File: src/rtl/atm_session_ctrl_pkg.sv
// Shared types and constants for the ATM session controller.
// Holds the session state encoding, op/result codes and default widths.
package atm_pkg;

    localparam int ACCT_W_D    = 4;
    localparam int AMT_W_D     = 10;
    localparam int PIN_W_D     = 16;
    localparam int MAX_TRIES_D = 3;
    localparam int RSP_TMO_D   = 255;

    typedef enum logic [2:0] {
        IDLE,
        WAIT_PIN,
        WAIT_OP,
        ISSUE,
        WAIT_RSP,
        EJECT
    } state_t;

    localparam logic [1:0] OP_EXIT = 2'b00;
    localparam logic [1:0] OP_INV  = 2'b01;
    localparam logic [1:0] OP_WDR  = 2'b10;
    localparam logic [1:0] OP_DEP  = 2'b11;

    localparam logic [1:0] RES_OK   = 2'b00;
    localparam logic [1:0] RES_REJ  = 2'b01;
    localparam logic [1:0] RES_LOCK = 2'b10;
    localparam logic [1:0] RES_TMO  = 2'b11;

endpackage

File: src/rtl/atm_session_ctrl_if.sv
// Command/response link between the session controller and the transaction core.
// Command is a valid/ready handshake; the response is a one-cycle valid pulse.
interface atm_session_ctrl_if #(
    parameter int ACCT_W = 4,
    parameter int AMT_W  = 10
);
    logic              cmd_valid;
    logic              cmd_ready;
    logic [1:0]        cmd_select;
    logic [ACCT_W-1:0] cmd_origin;
    logic [ACCT_W-1:0] cmd_purpose;
    logic [AMT_W-1:0]  cmd_amount;
    logic              rsp_valid;
    logic [1:0]        rsp_result;

    modport master (
        output cmd_valid, cmd_select, cmd_origin, cmd_purpose, cmd_amount,
        input  cmd_ready, rsp_valid, rsp_result
    );

    modport slave (
        input  cmd_valid, cmd_select, cmd_origin, cmd_purpose, cmd_amount,
        output cmd_ready, rsp_valid, rsp_result
    );
endinterface

File: src/rtl/atm_session_ctrl_lock_table.sv
// Per-account saturating wrong-PIN counters plus a sticky lock bitmap.
// Updates land one cycle after inc/clr/lock; is_locked and cnt are combinational reads.
module atm_lock_table #(
    parameter int ACCT_W    = 4,
    parameter int MAX_TRIES = 3,
    parameter int CNT_W     = $clog2(MAX_TRIES + 1)
) (
    input  logic              clk,
    input  logic              rst_n,
    input  logic [ACCT_W-1:0] rd_acct,
    output logic              is_locked,
    input  logic [ACCT_W-1:0] upd_acct,
    input  logic              inc,
    input  logic              clr,
    input  logic              lock,
    output logic [CNT_W-1:0]  cnt
);
    localparam int N = 1 << ACCT_W;

    logic [N-1:0]     lock_q;
    logic [CNT_W-1:0] cnt_q [N];

    always_ff @(posedge clk or negedge rst_n) begin
        if (!rst_n) begin
            lock_q <= '0;
            for (int i = 0; i < N; i++) cnt_q[i] <= '0;
        end else begin
            if (clr)
                cnt_q[upd_acct] <= '0;
            else if (inc && cnt_q[upd_acct] != CNT_W'(MAX_TRIES))
                cnt_q[upd_acct] <= cnt_q[upd_acct] + 1'b1;
            // Lock bits are sticky until reset.
            if (lock)
                lock_q[upd_acct] <= 1'b1;
        end
    end

    assign is_locked = lock_q[rd_acct];
    assign cnt       = cnt_q[upd_acct];

endmodule

File: src/rtl/atm_session_ctrl.sv
// Card session FSM: PIN check with lockout, one op per card, command/response to the core, eject.
// Optional ATM_INACT_TMO_EN adds a 50000-cycle inactivity eject in WAIT_PIN/WAIT_OP.
module atm_session_ctrl
    import atm_pkg::*;
#(
    parameter int ACCT_W    = ACCT_W_D,
    parameter int AMT_W     = AMT_W_D,
    parameter int PIN_W     = PIN_W_D,
    parameter int MAX_TRIES = MAX_TRIES_D,
    parameter int RSP_TMO   = RSP_TMO_D
) (
    input  logic                clk,
    input  logic                rst_n,
    input  logic                card_valid,
    input  logic [ACCT_W-1:0]   card_acct,
    input  logic                pin_valid,
    input  logic [PIN_W-1:0]    pin_val,
    input  logic [PIN_W-1:0]    pin_ref,
    output logic [ACCT_W-1:0]   sess_acct,
    input  logic                op_valid,
    input  logic [1:0]          op_sel,
    input  logic [ACCT_W-1:0]   op_dest,
    input  logic [AMT_W-1:0]    op_amount,
    atm_session_ctrl_if.master  core,
    output logic                card_eject,
    output logic [1:0]          sess_result,
    output logic                locked
);
    localparam int CNT_W = $clog2(MAX_TRIES + 1);
    localparam int TMR_W = $clog2(RSP_TMO + 1);

    state_t            state_q, state_d;
    logic [ACCT_W-1:0] acct_q, acct_d;
    logic [1:0]        res_q, res_d;
    logic              locked_q, locked_d;
    logic              eject_q, eject_d;
    logic              cvld_q, cvld_d;
    logic [1:0]        csel_q, csel_d;
    logic [ACCT_W-1:0] cpur_q, cpur_d;
    logic [AMT_W-1:0]  camt_q, camt_d;
    logic [TMR_W-1:0]  tmr_q, tmr_d;

    logic              lt_locked, lt_inc, lt_clr, lt_lock;
    logic [CNT_W-1:0]  lt_cnt;
    logic [CNT_W:0]    cnt_nxt;
    logic              will_lock, op_rej, inact_hit;

    atm_lock_table #(.ACCT_W(ACCT_W), .MAX_TRIES(MAX_TRIES)) u_lock (
        .clk       (clk),
        .rst_n     (rst_n),
        .rd_acct   (card_acct),
        .is_locked (lt_locked),
        .upd_acct  (acct_q),
        .inc       (lt_inc),
        .clr       (lt_clr),
        .lock      (lt_lock),
        .cnt       (lt_cnt)
    );

    assign cnt_nxt   = {1'b0, lt_cnt} + 1'b1;
    assign will_lock = cnt_nxt >= (CNT_W + 1)'(MAX_TRIES);
    assign op_rej    = (op_sel == OP_DEP && op_dest == acct_q) ||
                       (op_sel != OP_EXIT && op_sel != OP_INV && op_amount == '0);

`ifdef ATM_INACT_TMO_EN
    localparam logic [15:0] INACT_TMO = 16'd50000;
    logic [15:0] inact_q;
    logic        waiting;

    assign waiting = (state_q == WAIT_PIN) || (state_q == WAIT_OP);

    always_ff @(posedge clk or negedge rst_n) begin
        if (!rst_n)
            inact_q <= '0;
        else if (!waiting || pin_valid || op_valid)
            inact_q <= '0;
        else
            inact_q <= inact_q + 1'b1;
    end

    // Fires on the 50000th consecutive quiet cycle.
    assign inact_hit = waiting && (inact_q == INACT_TMO - 16'd1);
`else
    assign inact_hit = 1'b0;
`endif

    always_comb begin
        state_d  = state_q;
        acct_d   = acct_q;
        res_d    = res_q;
        locked_d = locked_q;
        eject_d  = 1'b0;
        cvld_d   = cvld_q;
        csel_d   = csel_q;
        cpur_d   = cpur_q;
        camt_d   = camt_q;
        tmr_d    = tmr_q;
        lt_inc   = 1'b0;
        lt_clr   = 1'b0;
        lt_lock  = 1'b0;
        case (state_q)
            IDLE: if (card_valid) begin
                acct_d = card_acct;
                if (lt_locked) begin
                    state_d  = EJECT;
                    res_d    = RES_LOCK;
                    locked_d = 1'b1;
                    eject_d  = 1'b1;
                end else begin
                    state_d = WAIT_PIN;
                end
            end
            WAIT_PIN: if (pin_valid) begin
                if (pin_val == pin_ref) begin
                    lt_clr  = 1'b1;
                    state_d = WAIT_OP;
                end else begin
                    lt_inc = 1'b1;
                    if (will_lock) begin
                        lt_lock  = 1'b1;
                        res_d    = RES_LOCK;
                        locked_d = 1'b1;
                        eject_d  = 1'b1;
                        state_d  = EJECT;
                    end
                end
            end else if (inact_hit) begin
                res_d   = RES_TMO;
                eject_d = 1'b1;
                state_d = EJECT;
            end
            WAIT_OP: if (op_valid) begin
                if (op_sel == OP_EXIT) begin
                    res_d   = RES_OK;
                    eject_d = 1'b1;
                    state_d = EJECT;
                end else if (op_rej) begin
                    res_d = RES_REJ;
                end else begin
                    csel_d  = op_sel;
                    cpur_d  = op_dest;
                    camt_d  = op_amount;
                    cvld_d  = 1'b1;
                    state_d = ISSUE;
                end
            end else if (inact_hit) begin
                res_d   = RES_TMO;
                eject_d = 1'b1;
                state_d = EJECT;
            end
            ISSUE: if (core.cmd_ready) begin
                cvld_d  = 1'b0;
                tmr_d   = '0;
                state_d = WAIT_RSP;
            end
            // A response in the timeout cycle takes priority over the timeout.
            WAIT_RSP: if (core.rsp_valid) begin
                res_d   = core.rsp_result;
                eject_d = 1'b1;
                state_d = EJECT;
            end else if (tmr_q == TMR_W'(RSP_TMO)) begin
                res_d   = RES_TMO;
                eject_d = 1'b1;
                state_d = EJECT;
            end else begin
                tmr_d = tmr_q + 1'b1;
            end
            EJECT: begin
                locked_d = 1'b0;
                state_d  = IDLE;
            end
            default: state_d = IDLE;
        endcase
    end

    always_ff @(posedge clk or negedge rst_n) begin
        if (!rst_n) begin
            state_q  <= IDLE;
            acct_q   <= '0;
            res_q    <= '0;
            locked_q <= 1'b0;
            eject_q  <= 1'b0;
            cvld_q   <= 1'b0;
            csel_q   <= '0;
            cpur_q   <= '0;
            camt_q   <= '0;
            tmr_q    <= '0;
        end else begin
            state_q  <= state_d;
            acct_q   <= acct_d;
            res_q    <= res_d;
            locked_q <= locked_d;
            eject_q  <= eject_d;
            cvld_q   <= cvld_d;
            csel_q   <= csel_d;
            cpur_q   <= cpur_d;
            camt_q   <= camt_d;
            tmr_q    <= tmr_d;
        end
    end

    assign sess_acct        = acct_q;
    assign sess_result      = res_q;
    assign locked           = locked_q;
    assign card_eject       = eject_q;
    assign core.cmd_valid   = cvld_q;
    assign core.cmd_select  = csel_q;
    assign core.cmd_origin  = acct_q;
    assign core.cmd_purpose = cpur_q;
    assign core.cmd_amount  = camt_q;

endmodule

File: src/flat_wrapper.sv
// flat-port wrapper written by rule: the top's interface ports become plain ports
module atm_session_ctrl_flat import atm_pkg::*;
#(
    parameter int ACCT_W    = ACCT_W_D,
    parameter int AMT_W     = AMT_W_D,
    parameter int PIN_W     = PIN_W_D,
    parameter int MAX_TRIES = MAX_TRIES_D,
    parameter int RSP_TMO   = RSP_TMO_D
)
  (clk, rst_n, card_valid, card_acct, pin_valid, pin_val, pin_ref, sess_acct, op_valid, op_sel, op_dest, op_amount, card_eject, sess_result, locked, core_cmd_valid, core_cmd_select, core_cmd_origin, core_cmd_purpose, core_cmd_amount, core_cmd_ready, core_rsp_valid, core_rsp_result);
  atm_session_ctrl_if #(.ACCT_W(ACCT_W), .AMT_W(AMT_W)) core_i ();
  input  logic clk;
  input  logic rst_n;
  input  logic card_valid;
  input  logic [ACCT_W-1:0] card_acct;
  input  logic pin_valid;
  input  logic [PIN_W-1:0] pin_val;
  input  logic [PIN_W-1:0] pin_ref;
  output logic [ACCT_W-1:0] sess_acct;
  input  logic op_valid;
  input  logic [1:0] op_sel;
  input  logic [ACCT_W-1:0] op_dest;
  input  logic [AMT_W-1:0] op_amount;
  output logic card_eject;
  output logic [1:0] sess_result;
  output logic locked;
  output wire logic [$bits(core_i.cmd_valid)-1:0] core_cmd_valid;
  output wire logic [$bits(core_i.cmd_select)-1:0] core_cmd_select;
  output wire logic [$bits(core_i.cmd_origin)-1:0] core_cmd_origin;
  output wire logic [$bits(core_i.cmd_purpose)-1:0] core_cmd_purpose;
  output wire logic [$bits(core_i.cmd_amount)-1:0] core_cmd_amount;
  input wire logic [$bits(core_i.cmd_ready)-1:0] core_cmd_ready;
  input wire logic [$bits(core_i.rsp_valid)-1:0] core_rsp_valid;
  input wire logic [$bits(core_i.rsp_result)-1:0] core_rsp_result;
  assign core_cmd_valid = core_i.cmd_valid;
  assign core_cmd_select = core_i.cmd_select;
  assign core_cmd_origin = core_i.cmd_origin;
  assign core_cmd_purpose = core_i.cmd_purpose;
  assign core_cmd_amount = core_i.cmd_amount;
  assign core_i.cmd_ready = core_cmd_ready;
  assign core_i.rsp_valid = core_rsp_valid;
  assign core_i.rsp_result = core_rsp_result;
  atm_session_ctrl #(.ACCT_W(ACCT_W), .AMT_W(AMT_W), .PIN_W(PIN_W), .MAX_TRIES(MAX_TRIES), .RSP_TMO(RSP_TMO)) u_core (.clk(clk), .rst_n(rst_n), .card_valid(card_valid), .card_acct(card_acct), .pin_valid(pin_valid), .pin_val(pin_val), .pin_ref(pin_ref), .sess_acct(sess_acct), .op_valid(op_valid), .op_sel(op_sel), .op_dest(op_dest), .op_amount(op_amount), .core(core_i), .card_eject(card_eject), .sess_result(sess_result), .locked(locked));
endmodule
File: config.mk
export PLATFORM = ihp-sg13g2
export DESIGN_NAME = atm_session_ctrl_flat
export DESIGN_NICKNAME = d
export VERILOG_FILES = /design/src/rtl/atm_session_ctrl_pkg.sv /design/src/rtl/atm_session_ctrl_if.sv /design/src/rtl/atm_session_ctrl_lock_table.sv /design/src/rtl/atm_session_ctrl.sv /design/src/flat_wrapper.sv
export SDC_FILE = /design/constraint.sdc
export NUM_CORES = 1
export LEC_CHECK = 0
export BUFFER_PORTS_ARGS = -buffer_cell sg13g2_buf_2
export CELL_PAD_IN_SITES_DETAIL_PLACEMENT = 0
export CELL_PAD_IN_SITES_GLOBAL_PLACEMENT = 1
export CORE_ASPECT_RATIO = 0.7
export CORE_MARGIN = 20
export CORE_UTILIZATION = 45
export CTS_BUF_LIST = sg13g2_buf_4 sg13g2_buf_8 sg13g2_buf_16
export CTS_CLUSTER_SIZE = 8
export DETAILED_ROUTE_END_ITERATION = 10
export PLACE_DENSITY = 0.82
export SYNTH_ARGS = -nofsm -noshare
export SYNTH_HDL_FRONTEND = slang
export SYNTH_SLANG_ARGS = --single-unit
File: constraint.sdc
create_clock -name clk -period 1.85 [get_ports clk]
set_input_delay 0.37 -clock clk [delete_from_list [all_inputs] [get_ports clk]]
set_output_delay 0.37 -clock clk [all_outputs]
set_load 0.01 [all_outputs]
==> results of run 1 <==
-- cells by family (layout without fill, tap and decap cells) --
logic type             after synthesis  count (layout)  share of synthesized area
multiplexers                        36              36                      0.114
buffers and inverters               55             192                     0.0529
XOR/XNOR                            24              24                     0.0434
AND/OR/NAND/NOR                    119             119                      0.134
AO/OA/AOI/OAI                      111             111                      0.143
flip-flops                          84              84                      0.512
-- worst min-delay path, stage by stage --
cell	delay, ps
buf_2	60
nand2_1	40
nand3_1	60
-- flip-flops by register name, summed over array words and instances, names as in the netlist --
| signal | flops |
|---|---|
| u_core.u_lock.cnt_q | 32 |
| u_core.u_lock.lock_q | 16 |
| u_core.core.cmd_amount | 10 |
| u_core.tmr_q | 8 |
| u_core.core.cmd_origin | 4 |
| u_core.core.cmd_purpose | 4 |
| u_core.state_q | 3 |
| u_core.core.cmd_select | 2 |
| u_core.sess_result | 2 |
| u_core.card_eject | 1 |
| u_core.core.cmd_valid | 1 |
| u_core.locked | 1 |
-- synthesized netlist by cell type, drive strengths merged (3+ instances only) --
| library cell | instances | share of area |
|---|---|---|
| xnor2 | 19 | 0.034 |
| mux4 | 13 | 0.062 |
| nand2b | 12 | 0.014 |
| a21oi | 42 | 0.054 |
| a221oi | 3 | 0.0054 |
| xor2 | 5 | 0.0090 |
| a21o | 18 | 0.028 |
| nor2 | 25 | 0.023 |
| inv | 25 | 0.017 |
| dfrbpq | 84 | 0.51 |
| nand4 | 7 | 0.0095 |
| nor4 | 8 | 0.014 |
| nand3 | 4 | 0.0045 |
| nor3 | 13 | 0.017 |
| buf | 30 | 0.036 |
| mux2 | 23 | 0.052 |
| o21ai | 44 | 0.050 |
| nand3b | 4 | 0.0063 |
| nor2b | 3 | 0.0034 |
| and2 | 5 | 0.0056 |
| nand2 | 33 | 0.030 |
| a22oi | 4 | 0.0054 |
-- per-stage QoR --
stage	setup slack [ps]	hold slack (ps)	std cells	total power (uW)	instance area, sq um
finish	137	273	566	7290	9790
global route	15.5	247	566	7590	9790
floorplan	235	261	429	4720	8030
detailed placement	106	273	537	5390	8980
CTS	74.8	248	566	7310	9790
global placement	139	272	537	5330	8980
-- power by group through the flow --
stage / registers, uW / clock network (uW) / logic (uW)
3_5_place_dp: 3470 / 0 / 1920
2_1_floorplan: 3400 / 0 / 1330
6_report: 3450 / 1900 / 1940
5_1_grt: 3490 / 1990 / 2110
4_1_cts: 3450 / 1920 / 1940
3_3_place_gp: 3450 / 0 / 1880
-- per-layer routing --
| metal | up-vias | GRT usage | part of all wire |
|---|---|---|---|
| Metal1 | 1846 | - | - |
| Metal2 | 1707 | 0.158 | 0.45 |
| Metal3 | 69 | 0.143 | 0.53 |
| Metal4 | 0 | 0.00159 | 0.018 |
| Metal5 | - | 0 | 0 |
-- layout by cell type, fill, tap and decap left out, drive strengths merged, types with 3 or more instances in the layout --
| master | n |
|---|---|
| a22oi | 4 |
| nor4 | 8 |
| nand2b | 12 |
| nand2 | 33 |
| and2 | 5 |
| xor2 | 5 |
| nor3 | 13 |
| buf | 155 |
| a221oi | 3 |
| a21oi | 42 |
| nor2 | 25 |
| mux4 | 13 |
| nand4 | 7 |
| a21o | 18 |
| nor2b | 3 |
| mux2 | 23 |
| nand3 | 4 |
| o21ai | 44 |
| nand3b | 4 |
| xnor2 | 19 |
| inv | 37 |
| dfrbpq | 84 |
-- worst max-delay path by stage --
stage                               from                        end  slack (ps)  cells after the start
5_1_grt        u_core.core.cmd_origin[1]    u_core.u_lock.cnt_q[22]          20                      9
3_5_place_dp                  pin_val[2]    u_core.u_lock.cnt_q[19]         110                      9
3_3_place_gp   u_core.core.cmd_origin[1]  u_core.core.cmd_amount[6]         140                      8
4_1_cts        u_core.core.cmd_origin[1]  u_core.core.cmd_amount[6]          70                      8
6_report       u_core.core.cmd_origin[1]    u_core.u_lock.cnt_q[22]         140                      9
2_1_floorplan                pin_val[12]    u_core.u_lock.cnt_q[30]         240                      8
-- timing repair --
item                       CTS  global route
gates resized for setup      0             1
setup buffers                0             0
setup endpoints to repair    0             8
-- layout make-up --
class | count | area share
flip-flops and latches | 84 | 0.420
multi-input cells | 290 | 0.356
repair buffers | 138 | 0.126
clock buffers | 17 | 0.0765
inverters | 25 | 0.0139
clock inverters | 12 | 0.00667
==> run_results.csv, run 1 <==
group,metric,value,unit
route,first_pass_iters,4,
timing,report.final.slew_viol_count,0,
die,i_o_pin_total,90,
placement,place.gp.congestion,0.495,
hold_path,holdCritPathClass,"in -> reg",
route,vias_per_cell,6.40,
run_status,outcome,"finished, violations left",
die,core_area,16900,sq um
timing,max_slew.worst_pin.slew,470,ps
logic_synthesis,synth_area,8030,sq um
logic_synthesis,synth_cell_types,31,
finish,antenna_cells_inserted,0,
pwr,power.clock.fraction,0.261,
hold_path,min_to,"u_core.card_eject",
job,max-cap-violations,0,
global_route,grt_start_max_net_pins,17,
route,avgRoutedWirePerCell,30.4,microns
setup_path,chain_of_cells_forming_the_critical_path,"buf_4, mux4_1, a22oi_1, nand2_1, nor3_2, buf_1, buf_2, a21oi_1, a21oi_2",
clock_tree,clock_sinks,84,
route,vias,3622,
clock_tree,numCtsBuffers,17,
setup_path,timing.reg2reg.setup_slack,140,ps
finish,multi_input_comb_area,3490,sq um
timing,finalSetupTns,0,ps
clock_tree,tritoncts,"built",
finish,finish.net_count,617,
pwr,power_frac_comb,0.266,
global_route,number_of_global_route_vias_before_repair,3888,
setup_path,critical_path.reg2reg.endpoint,"u_core.u_lock.cnt_q[22]",
setup_path,max_stage_delay,260,ps
pwr,static-leakage-power,0.512,uW
setup_path,worst_ep_arrival_time,1880,ps
route,wirelength,17.2,mm
timing,min_period_over_period,0.926,
die,dieWidth,200,microns
die,die_y,152,microns
pwr,vdd.ir_drop.worst,7.13,mV
clock_tree,clk-insertion-delay-late,300,ps
timing,setup-violations-final,0,
setup_path,crit-reg2reg-launch,"u_core.core.cmd_origin[1]",
timing,unrepaired_setup_endpoints_after_global_routing,"no",
timing,timing.clock.skew,5.07,ps
logic_synthesis,postSynthCellCount,429,
logic_synthesis,synthesis.nets,490,
pwr,power.density,744,nW/um^2
timing,timing.final.hold_violations,0,
logic_synthesis,yosys_warns,1,
clock_tree,post_cts_hold_buffer_count,0,
pwr,power_frac_seq,0.473,
finish,drive_gt1_frac,0.233,
route,drt_iter0_drc,168,
logic_synthesis,seq_area_frac_synth,0.512,
route,detail_route.wirelength.metal2,7.83,mm
setup_path,setup.worst_path.class,"reg -> reg",
die,num_rows,28,
timing,max_clock_freq,584,MHz
setup_path,r2r_cells,9,
die,design.die.area,30300,sq um
pwr,power.switching_fraction,0.258,
route,drt.antenna.violating_nets,0,
clock_tree,h_tree_levels,4,
global_route,grt-ovfl-total,0,
setup_path,critical-path-top-delay-family,"buffers and inverters",
global_route,grt_pass1_wl,26.4,mm
die,tapcell.inserted,0,
run_status,failed_checks,"max-fanout violations",
logic_synthesis,synth.avg_cell_area,18.7,sq um
route,metal4_wirelength,316,microns
global_route,antenna_found_initial,0,
setup_path,critPathRequiredTime,2020,ps
finish,area_growth,22.0,%
timing,fanout_violations,1,
setup_path,cpMaxStageDelayCell,"mux4_1",
clock_tree,ctsLongestPathBuffers,2,
setup_path,critical_path.max_fanout,8,
pwr,intPower,5410,uW
setup_path,worstSetupStartpointType,"register",
timing,slew-limit-headroom,0.813,
finish,final.fill_count,866,
placement,buffer_ports.inserted,89,
setup_path,critical_path_buffers_and_inverters,3,
clock_tree,clk_pin_slew_worst_paths,30,ps
hold_path,whs_path_depth,3,
timing,layout_min_cycle_time,1710,ps
die,initial_core_util,0.476,
finish,seqCellArea,4120,sq um
placement,hpwl,13.9,mm
route,wl_metal3,9.08,mm
finish,utilization,0.581,
clock_tree,clk_root_buffer_cell,"buf_8",
route,dr_drc_count,0,
pwr,power.switching,1880,uW
hold_path,hp-start,"op_valid",
global_route,gr-usage-all-layers,0.0755,
logic_synthesis,synth_ff_type,"dfrbpq_1",
logic_synthesis,synth.ff_latch_count,84,
setup_path,critPathCaptureType,"register",
Note: power is estimated with default switching activity, not from simulation.
==> run 2: changes to the inputs <==
--- a/config.mk
+++ b/config.mk
@@ -15,6 +15,7 @@
 export CTS_CLUSTER_SIZE = 8
 export DETAILED_ROUTE_END_ITERATION = 10
 export PLACE_DENSITY = 0.82
+export RECOVER_POWER = 50
 export SYNTH_ARGS = -nofsm -noshare
 export SYNTH_HDL_FRONTEND = slang
 export SYNTH_SLANG_ARGS = --single-unit
==> run_results.csv, run 2 (synthesis results as in run 1) <==
group,metric,value,unit
clock_tree,numCtsBuffers,17,
global_route,grt_pass1_wl,26.4,mm
timing,fin_worst_hold_slack,273,ps
global_route,grt-ovfl-total,0,
setup_path,critical-path-top-delay-family,"buffers and inverters",
setup_path,critical_path_buffers_and_inverters,3,
setup_path,critPathCaptureType,"register",
run_status,failed_checks,"max-fanout violations",
timing,report.final.slew_viol_count,0,
finish,mostFrequentLayoutCell,"dfrbpq_1",
die,initial_core_util,0.476,
clock_tree,ctsLongestPathBuffers,2,
clock_tree,clk_root_buffer_cell,"buf_8",
finish,largest_register_ffs,32,
clock_tree,clk_pin_slew_worst_paths,30,ps
timing,timing.final.hold_violations,0,
timing,layout_min_cycle_time,1720,ps
global_route,gr-usage-all-layers,0.0755,
timing,slew-limit-headroom,0.807,
clock_tree,cts_setup_buffers,0,
setup_path,critical_path.max_fanout,8,
timing,max_slew.worst_pin.slew,484,ps
timing,min_period_over_period,0.930,
route,first_pass_iters,4,
route,vias_per_cell,6.41,
die,num_rows,28,
hold_path,holdCritPathClass,"in -> reg",
clock_tree,clock_sinks,84,
placement,hpwl,13.9,mm
placement,place.gp.congestion,0.495,
global_route,grt_start_max_net_pins,17,
clock_tree,tritoncts,"built",
clock_tree,clk-insertion-delay-late,300,ps
setup_path,setup.worst_path.class,"reg -> reg",
global_route,number_of_global_route_vias_before_repair,3888,
pwr,static-leakage-power,0.511,uW
finish,finish.net_count,617,
finish,area_growth,21.6,%
die,i_o_pin_total,90,
route,drt.antenna.violating_nets,0,
finish,antenna_cells_inserted,0,
route,vias,3629,
setup_path,cpMaxStageDelayCell,"dfrbpq_1",
route,dr_drc_count,0,
setup_path,chain_of_cells_forming_the_critical_path,"buf_4, mux4_1, a22oi_1, nand2_1, nor3_2, buf_1, buf_2, a21oi_1, a21oi_2",
die,die_y,152,microns
setup_path,worst_ep_arrival_time,1890,ps
pwr,power.density,745,nW/um^2
timing,finalSetupTns,0,ps
setup_path,critPathRequiredTime,2020,ps
die,tapcell.inserted,0,
route,wirelength,17.2,mm
job,max-cap-violations,0,
route,avgRoutedWirePerCell,30.4,microns
timing,fanout_violations,1,
finish,registers.top_by_ff_count,"u_core.u_lock.cnt_q",
die,core_area,16900,sq um
run_status,outcome,"finished, violations left",
setup_path,max_stage_delay,260,ps
finish,mostFrequentLayoutCells,"dfrbpq_1 (84), buf_2 (80), buf_1 (53)",
die,design.die.area,30300,sq um
timing,unrepaired_setup_endpoints_after_global_routing,"no",
clock_tree,h_tree_levels,4,
setup_path,worstSetupStartpointType,"register",
placement,buffer_ports.inserted,89,
finish,drive_gt1_frac,0.207,
die,dieWidth,200,microns
global_route,antenna_found_initial,0,
timing,timing.clock.skew,5.17,ps
finish,final.fill_count,877,
pwr,vdd.ir_drop.worst,7.13,mV
pwr,totalPowerFinal,7270,uW
timing,max_clock_freq,581,MHz
timing,setup-violations-final,0,
route,drt_iter0_drc,162,
finish,utilization,0.579,
run 2: cell count changes in the layout (fill, tap and decap cells not counted):
cell | previous run | this run
buf_1 | 38 | 53
buf_2 | 95 | 80
run 2: per-stage QoR:
stage	instance area [sq um]	instances	worst slack, ps
after floorplan	8030	429	235
after global placement	8980	537	139
after detailed placement	8980	537	106
after CTS	9790	566	74.8
after global routing	9770	566	15.5
final	9770	566	130
run 2: path summary, 6_finish.rpt:
kind | startpoint | end | slack, ps | cells past startpoint
worst max register to register | u_core.core.cmd_origin[1] | u_core.u_lock.cnt_q[22] | 130 | 9
max in group asynchronous | rst_n | u_core.core.cmd_select[0] | 910 | 3
min in group asynchronous | rst_n | u_core.tmr_q[5] | 360 | 1
worst max-delay path | u_core.core.cmd_origin[1] | u_core.u_lock.cnt_q[22] | 130 | 9
worst min-delay path | op_valid | u_core.card_eject | 270 | 3
worst min register to register | u_core.u_lock.cnt_q[4] | u_core.u_lock.cnt_q[4] | 280 | 2
run 2: power by group:
group	internal, uW	switching [uW]
combinational	871	1050
sequential	3210	237
clock	1310	586
total	5400	1880
run 2: final cells by class:
type	instances	area, sq um	share of cell area
multi-input combinational	290	3490	0.357
timing repair buffer	138	1210	0.124
sequential	84	4120	0.421
inverter	25	136	0.0139
clock inverter	12	65.3	0.00669
clock buffer	17	749	0.0767
run 2: worst register-to-register path, stage delays in order, from the launching register on:
cell and delay [ps]:
dfrbpq_1 260, buf_4 190, mux4_1 260, a22oi_1 130, nand2_1 120, nor3_2 120, buf_1 180, buf_2 170
a21oi_1 110, a21oi_2 80
run 2: what timing repair did:
action	in CTS	in global routing
hold buffers	0	0
setup endpoints to repair	0	8
gates resized for setup	0	1
run 2: layer usage:
metal / vias to the layer above / track usage / routed length (microns)
Metal1: 1847 / - / -
Metal2: 1717 / 0.158 / 7840
Metal3: 65 / 0.143 / 9080
Metal4: 0 / 0.00159 / 278
Metal5: - / 0 / 0
==> run 3: changes to the inputs <==
--- a/config.mk
+++ b/config.mk
@@ -5,15 +5,15 @@
 export SDC_FILE = /design/constraint.sdc
 export NUM_CORES = 1
 export LEC_CHECK = 0
-export BUFFER_PORTS_ARGS = -buffer_cell sg13g2_buf_2
 export CELL_PAD_IN_SITES_DETAIL_PLACEMENT = 0
 export CELL_PAD_IN_SITES_GLOBAL_PLACEMENT = 1
 export CORE_ASPECT_RATIO = 0.7
 export CORE_MARGIN = 20
-export CORE_UTILIZATION = 45
+export CORE_UTILIZATION = 50
 export CTS_BUF_LIST = sg13g2_buf_4 sg13g2_buf_8 sg13g2_buf_16
 export CTS_CLUSTER_SIZE = 8
 export DETAILED_ROUTE_END_ITERATION = 10
+export DONT_BUFFER_PORTS = 1
 export PLACE_DENSITY = 0.82
 export RECOVER_POWER = 50
 export SYNTH_ARGS = -nofsm -noshare
==> run_results.csv, run 3 (synthesis results as in run 1) <==
group,metric,value,unit
run_status,outcome,"finished, violations left",
run_status,failed_checks,"max-fanout violations",
timing,min_period_over_period,0.936,
pwr,static-leakage-power,0.471,uW
placement,buffer_ports.inserted,0,
job,max-cap-violations,0,
pwr,vdd.ir_drop.worst,10.9,mV
setup_path,worstSetupStartpointType,"register",
timing,max_clock_freq,577,MHz
finish,mostFrequentLayoutCells,"dfrbpq_1 (84), o21ai_1 (44), inv_1 (37)",
hold_path,holdCritPathClass,"in -> async",
finish,registers.top_by_ff_count,"u_core.u_lock.cnt_q",
clock_tree,post_cts_hold_buffer_count,0,
route,dr_drc_count,0,
finish,mostFrequentLayoutCell,"dfrbpq_1",
timing,finalSetupTns,0,ps
timing,timing.final.hold_violations,0,
finish,finish.net_count,518,
finish,largest_register_ffs,32,
global_route,grt_start_max_net_pins,85,
route,vias,3210,
route,drt_iter0_drc,144,
clock_tree,clk-insertion-delay-late,300,ps
clock_tree,tritoncts,"built",
timing,report.final.slew_viol_count,0,
timing,max_slew.worst_pin.slew,404,ps
setup_path,worst_ep_arrival_time,1890,ps
finish,antenna_cells_inserted,0,
clock_tree,ctsLongestPathBuffers,2,
route,avgRoutedWirePerCell,31.6,microns
setup_path,critPathRequiredTime,2010,ps
die,dieWidth,191,microns
timing,setup-violations-final,0,
finish,area_growth,11.0,%
timing,fanout_violations,1,
setup_path,setup.worst_path.class,"reg -> reg",
global_route,grt-ovfl-total,0,
global_route,gr-usage-all-layers,0.0724,
die,design.die.area,28000,sq um
die,initial_core_util,0.520,
die,core_area,15400,sq um
clock_tree,numCtsBuffers,17,
setup_path,timing.reg2reg.setup_slack,120,ps
timing,slew-limit-headroom,0.839,
clock_tree,clock_sinks,84,
clock_tree,clk_root_buffer_cell,"buf_8",
timing,unrepaired_setup_endpoints_after_global_routing,"no",
route,wirelength,14.8,mm
clock_tree,h_tree_levels,4,
global_route,number_of_global_route_vias_before_repair,3442,
clock_tree,clk_pin_slew_worst_paths,30,ps
timing,timing.clock.skew,13.3,ps
die,tapcell.inserted,0,
die,num_rows,27,
global_route,grt_pass1_wl,23.1,mm
finish,final.fill_count,766,
die,i_o_pin_total,90,
timing,layout_min_cycle_time,1730,ps
die,die_y,146,microns
route,vias_per_cell,6.87,
finish,drive_gt1_frac,0.0878,
placement,place.gp.congestion,0.549,
timing,fin_worst_hold_slack,175,ps
global_route,antenna_found_initial,0,
pwr,power.density,793,nW/um^2
route,first_pass_iters,4,
setup_path,critPathCaptureType,"register",
route,drt.antenna.violating_nets,0,
setup_path,critical_path.max_fanout,8,
placement,hpwl,11.4,mm
-- run 3: worst paths after layout --
path / start / to / depth (start not counted)
max reg2reg: u_core.core.cmd_origin[1] / u_core.u_lock.cnt_q[10] / 8
min: rst_n / u_core.core.cmd_amount[2] / 0
min in group clk: op_dest[0] / u_core.core.cmd_purpose[0] / 1
max in group asynchronous: rst_n / u_core.u_lock.cnt_q[0] / 0
max: u_core.core.cmd_origin[1] / u_core.u_lock.cnt_q[10] / 8
min reg2reg: u_core.u_lock.lock_q[8] / u_core.u_lock.lock_q[8] / 1
-- run 3: final cells by class --
| class | count | area, sq um | share of cell area |
|---|---|---|---|
| Multi-Input combinational cell | 290 | 3490 | 0.392 |
| Timing Repair Buffer | 39 | 357 | 0.0401 |
| Clock buffer | 17 | 749 | 0.0841 |
| Clock inverter | 12 | 65.3 | 0.00733 |
| Inverter | 25 | 136 | 0.0153 |
| Sequential cell | 84 | 4120 | 0.462 |
-- run 3: timing repair --
item,CTS,global route
setup buffers,0,0
gates resized for setup,0,1
endpoints found under the setup margin,0,8
-- run 3: critical path, cell delays in order (launching register included) --
cell and delay, ps:
dfrbpq_1 270, buf_8 140, buf_1 120, mux4_1 240, a22oi_1 110, a221oi_1 140
nor3_2 310, buf_2 190, a21oi_1 70
-- run 3: routing by layer --
metal	track usage	vias up	wire (microns)
Metal5	0	-	35
Metal4	0	2	296
Metal3	0.138	70	7900
Metal2	0.153	1482	6540
Metal1	-	1656	-
-- run 3: through the flow --
| step | instances | setup WS (ps) | instance area [sq um] | util | total power (uW) |
|---|---|---|---|---|---|
| finish | 467 | 118 | 8910 | 0.578 | 7070 |
| global route | 467 | 1.61 | 8910 | 0.578 | 7370 |
| CTS | 467 | 81.9 | 8910 | 0.578 | 7090 |
| detailed placement | 438 | 99.7 | 8100 | 0.525 | 5160 |
| global placement | 438 | 171 | 8100 | 0.525 | 5130 |
| floorplan | 429 | 235 | 8030 | - | 4720 |
-- run 3: power breakdown --
group	total (uW)	switching, uW	internal [uW]
logic	1680	899	782
registers	3480	266	3220
clock network	1910	594	1310
